`config.mk`:
```
export PLATFORM = asap7
export DESIGN_NAME = serial_subtractor
export DESIGN_NICKNAME = d
export VERILOG_FILES = /design/src/rtl/serial_sub_pkg.sv /design/src/rtl/full_subtractor.sv /design/src/rtl/serial_subtractor.sv
export SDC_FILE = /design/constraint.sdc
export NUM_CORES = 1
export LEC_CHECK = 0
export ABC_AREA = 1
export BUFFER_PORTS_ARGS = -buffer_cell BUFx4_ASAP7_75t_R
export CAP_MARGIN = 20
export CORE_ASPECT_RATIO = 1.2
export CORE_MARGIN = 1
export CORE_UTILIZATION = 50
export CORNER = BC
export DETAILED_ROUTE_END_ITERATION = 10
export HOLD_SLACK_MARGIN = 5.0
export PLACE_DENSITY = 0.7
export SETUP_SLACK_MARGIN = 40.0
export SYNTH_ARGS = -nofsm -noshare
export SYNTH_HDL_FRONTEND = slang
export SYNTH_SLANG_ARGS = --single-unit
```
`constraint.sdc`:
```
# times in ps, capacitances in fF
create_clock -name clk -period 185 [get_ports clk]
set_clock_uncertainty 15 [all_clocks]
set_input_delay 27.75 -clock clk [delete_from_list [all_inputs] [get_ports clk]]
set_output_delay 27.75 -clock clk [all_outputs]
set_load 1 [all_outputs]
```
`src/rtl/serial_sub_pkg.sv`:
```
// rtl/serial_sub_pkg.sv - shared types and sizing helper for the bit-serial subtractor
package serial_sub_pkg;

  typedef enum logic [1:0] {IDLE, RUN, DONE} state_t;

  function automatic int cnt_w(input int width);
    return $clog2(width + 1);
  endfunction

endpackage

```
`src/rtl/full_subtractor.sv`:
```
// rtl/full_subtractor.sv - one-bit subtract-with-borrow cell
module full_subtractor (
  input  logic a,
  input  logic b,
  input  logic bin,
  output logic d,
  output logic bout
);

  assign d    = a ^ b ^ bin;
  assign bout = (~a & b) | (~(a ^ b) & bin);

endmodule

```
`src/rtl/serial_subtractor.sv`:
```
// rtl/serial_subtractor.sv - LSB-first bit-serial unsigned subtractor with start/done handshake
module serial_subtractor
  import serial_sub_pkg::*;
#(
  parameter int WIDTH = 8
) (
  input  logic             clk,
  input  logic             rst_n,
  input  logic             start,
  input  logic [WIDTH-1:0] a,
  input  logic [WIDTH-1:0] b,
  input  logic             bin,
  output logic             busy,
  output logic             done,
  output logic [WIDTH-1:0] diff,
  output logic             bout
);

  localparam int CW = cnt_w(WIDTH);
  localparam logic [CW-1:0] LAST = CW'(WIDTH - 1);

  state_t           state, state_n;
  logic [WIDTH-1:0] a_sh, b_sh, diff_sh, diff_nx;
  logic             brw;
  logic [CW-1:0]    cnt;
  logic             d, bo;
  logic             last;

  full_subtractor u_fs (
    .a    (a_sh[0]),
    .b    (b_sh[0]),
    .bin  (brw),
    .d    (d),
    .bout (bo)
  );

  // New bit enters at the MSB so the LSB-first stream lands in place after WIDTH shifts.
  generate
    if (WIDTH == 1) begin : g_one
      assign diff_nx = d;
    end else begin : g_many
      assign diff_nx = {d, diff_sh[WIDTH-1:1]};
    end
  endgenerate

  assign last = (cnt == LAST);
  assign busy = (state == RUN);
  assign done = (state == DONE);

  always_ff @(posedge clk) begin
    if (!rst_n) state <= IDLE;
    else        state <= state_n;
  end

  always_comb begin
    state_n = state;
    case (state)
      IDLE:    if (start) state_n = RUN;
      RUN:     if (last)  state_n = DONE;
      DONE:    state_n = IDLE;
      default: state_n = IDLE;
    endcase
  end

  always_ff @(posedge clk) begin
    if (!rst_n) begin
      a_sh    <= '0;
      b_sh    <= '0;
      diff_sh <= '0;
      brw     <= 1'b0;
      cnt     <= '0;
      diff    <= '0;
      bout    <= 1'b0;
    end else begin
      case (state)
        IDLE: begin
          if (start) begin
            a_sh <= a;
            b_sh <= b;
            brw  <= bin;
            cnt  <= '0;
          end
        end
        RUN: begin
          a_sh    <= a_sh >> 1;
          b_sh    <= b_sh >> 1;
          brw     <= bo;
          diff_sh <= diff_nx;
          cnt     <= cnt + CW'(1);
          // Result registers only change on the final bit, so the old result holds until then.
          if (last) begin
            diff <= diff_nx;
            bout <= bo;
          end
        end
        default: ;
      endcase
    end
  end

endmodule

```
==> flow_summary.toml <==
[status]
run_status = "complete, no violations"

[drt]
drc = 0
via_per_inst = 5.74
drt_iter0_markers = 16
firstDrtPassIters = 2
route.vias.total = 2266
totalWireLength_um = 599
drtAntennaViolNets = 0
wl_per_cell_um = 1.52

[power_and_ir_drop]
total_power_w = 0.000760
power_leakage_nw = 31.1
powerDensity_nw_per_um2 = 16100
vdd_ir_drop_max_uv = 3690

[clocking]
cts.htree.levels = 2
cts_tree = "built"
cts-root-buf = "BUFx2"
cts.sinks = 39
cts.clk_slew.worst_paths_ps = 26
numCtsBuffers = 5
clk_path_buf_depth = 2
clock_latency_ps = 40

[setup_path]
worst_path_largest_cell_delay_ps = 54
critical_path.top_delay_family = "flip-flops"
crit_top_cell = "BUFx6f"
crit_cells = 4
arrival_ps = 139
cp_max_fo = 2
slowest_stage = "DFFHQNx2"
critical_path_required_ps = 142
path_buf_inv = 3
path_cells = "INVx5, NOR2x2, BUFx6f, BUFx6f"
endpoint_kind = "output pin"
r2r_cells = 6
critPathLaunchType = "register"
critPathKind = "reg2out"

[place]
io_buffers = 30
gp_congestion = 0.519
dp.final_hpwl_um = 376

[timing]
rsz0062_at_grt = "true"
hold_slack_ps = 7.54
finalHoldViolations = 0
tightestPinTransition_ps = 54.9
post-route-min-period_ps = 182
setup_viol = 0
maxSlewViolCount = 0
fmax_mhz = 5510
finalCritPeriodShare = 0.981
tns_ps = 0
maxSlewHeadroom = 0.829

[global_route]
grt_pass1_vias = 2322
grt_pass1_wl_um = 1020
grtUsageTotal = 0.0773
grt_max_degree = 21
grt.overflow.total = 0

[die]
io_pins = 31
core_area_sq_um = 64.4
num_rows = 32
die_w_um = 9.49
die_h_um = 11.0
dieArea_sq_um = 104
start_util = 0.522

[synth]
syn_nets = 258
synth_area_leader_cell = "DFFHQNx1"
yosysUniqueCellTypes = 24
ys_seq_area_frac = 0.338
synth_area_sq_um = 33.6
ys_seq_elements = 39
synth_top_area_frac = 0.338
synthTopCellsByArea = "DFFHQNx1 (34%), OA21x2 (9.7%), NOR3x2 (8.7%), NOR2x2 (6.5%), NOR2x1 (5.5%)"
synth_comb_area_leader = "simple AND/OR/NAND/NOR gates"
ys_warn_count = 1
yosys.area_share.simple = 0.312
avgSynthCellArea_sq_um = 0.142
synthXorXnorAreaFrac = 0
synthAdderAreaFrac = 0.00607
synth_compound_area_frac = 0.237
syn_inst = 237

[finish]
syn_to_final_growth_pct = 40.0
ff_latch_area_sq_um = 11.4
final_common_cell = "DFFHQNx1"
layout_common_cells = "DFFHQNx1 (37), OA21x2 (32), BUFx6f (28)"
num_antenna_cells = 0
fin_util = 0.731
nets = 351
multi_input_area_sq_um = 19.9
drive_above_1_share = 0.613
fill_cells = 307

[worst_hold_path]
hp-class = "in2reg"
min_path_cells = 3

[flow_run]
maxCapViolCount = 0
## timing repair
item / CTS / global route
hold buffers: 19 / 0
gates resized for setup: 63 / 1
setup endpoints to repair: 50 / 50
endpoints found under the hold margin: 26 / 0
pin swaps: 10 / 2
setup buffers: 29 / 4
cloned: 4 / 0
## worst paths after layout
check / from / end / slack, ps
setup reg to reg: state[1]$_SDFFE_PN0P_ / b_sh[6]$_SDFFE_PN0P_ / 6
setup / recovery: state[1]$_SDFFE_PN0P_ / busy / 3
hold / removal: rst_n / state[1]$_SDFFE_PN0P_ / 8
hold reg to reg: b_sh[0]$_SDFFE_PN0P_ / b_sh[0]$_SDFFE_PN0P_ / 33
## through the flow
step	instances	area, sq um	worst slack (ps)
2_1_floorplan	237	35.0	13.8
3_3_place_gp	331	39.4	12.1
3_5_place_dp	331	39.4	9.62
4_1_cts	391	46.7	4.04
5_1_grt	395	47.1	-1.64
6_report	395	47.1	3.50
## kinds of logic (layout without fill, tap and decap cells)
kind of cell,count (synthesis),count (layout)
adders and majority gates,1,1
and+or+nand+nor,74,74
DFF,39,39
buffers and inverters,48,142
AOI/OAI and AO/OA,75,75
## Yosys cell counts, drive strengths merged
library cell,count
AO21,18
FA,1
INV,31
NAND3,9
OA21,32
AND3,2
NAND2,10
BUF,17
AOI21,14
AOI211,1
NOR3,15
DFFHQN,39
OR4,2
NOR2,36
OAI21,10
## state kept, by name, summed over array words and instances (netlist names)
signal,cells
a_sh,8
b_sh,8
cnt,4
diff_sh,7
state,2
diff,8
brw,1
bout,1
## metal layers
layer	global-route usage	up-vias	routed length (um)
M7	0	-	0
M6	0	0	0
M5	0.0260	0	18
M4	0.0231	20	34
M3	0.171	73	326
M2	0.154	1233	219
M1	-	940	-
## final cells by class
cell class                 count  area share
clock buffer                   8      0.0142
inverter                      31      0.0325
multi-input combinational    150       0.423
sequential                    39       0.242
tap                           64      0.0396
timing repair buffer         103       0.248
## power by group
part / internal (W) / leakage (nW) / total [W] / switching [W]
clock network: 0.0000693 / 0.435 / 0.000176 / 0.000107
registers: 0.000338 / 6.41 / 0.000350 / 0.0000126
logic: 0.000124 / 24.3 / 0.000233 / 0.000109
## worst register-to-register path, stage by stage, from the launching register on
cell and delay (ps):
DFFHQNx2 53, INVx5 8, BUFx3 14, AO21x2 29
BUFx6f 24, AO21x2 22, NOR2x2 7
Note: power is estimated with default switching activity, not from simulation.
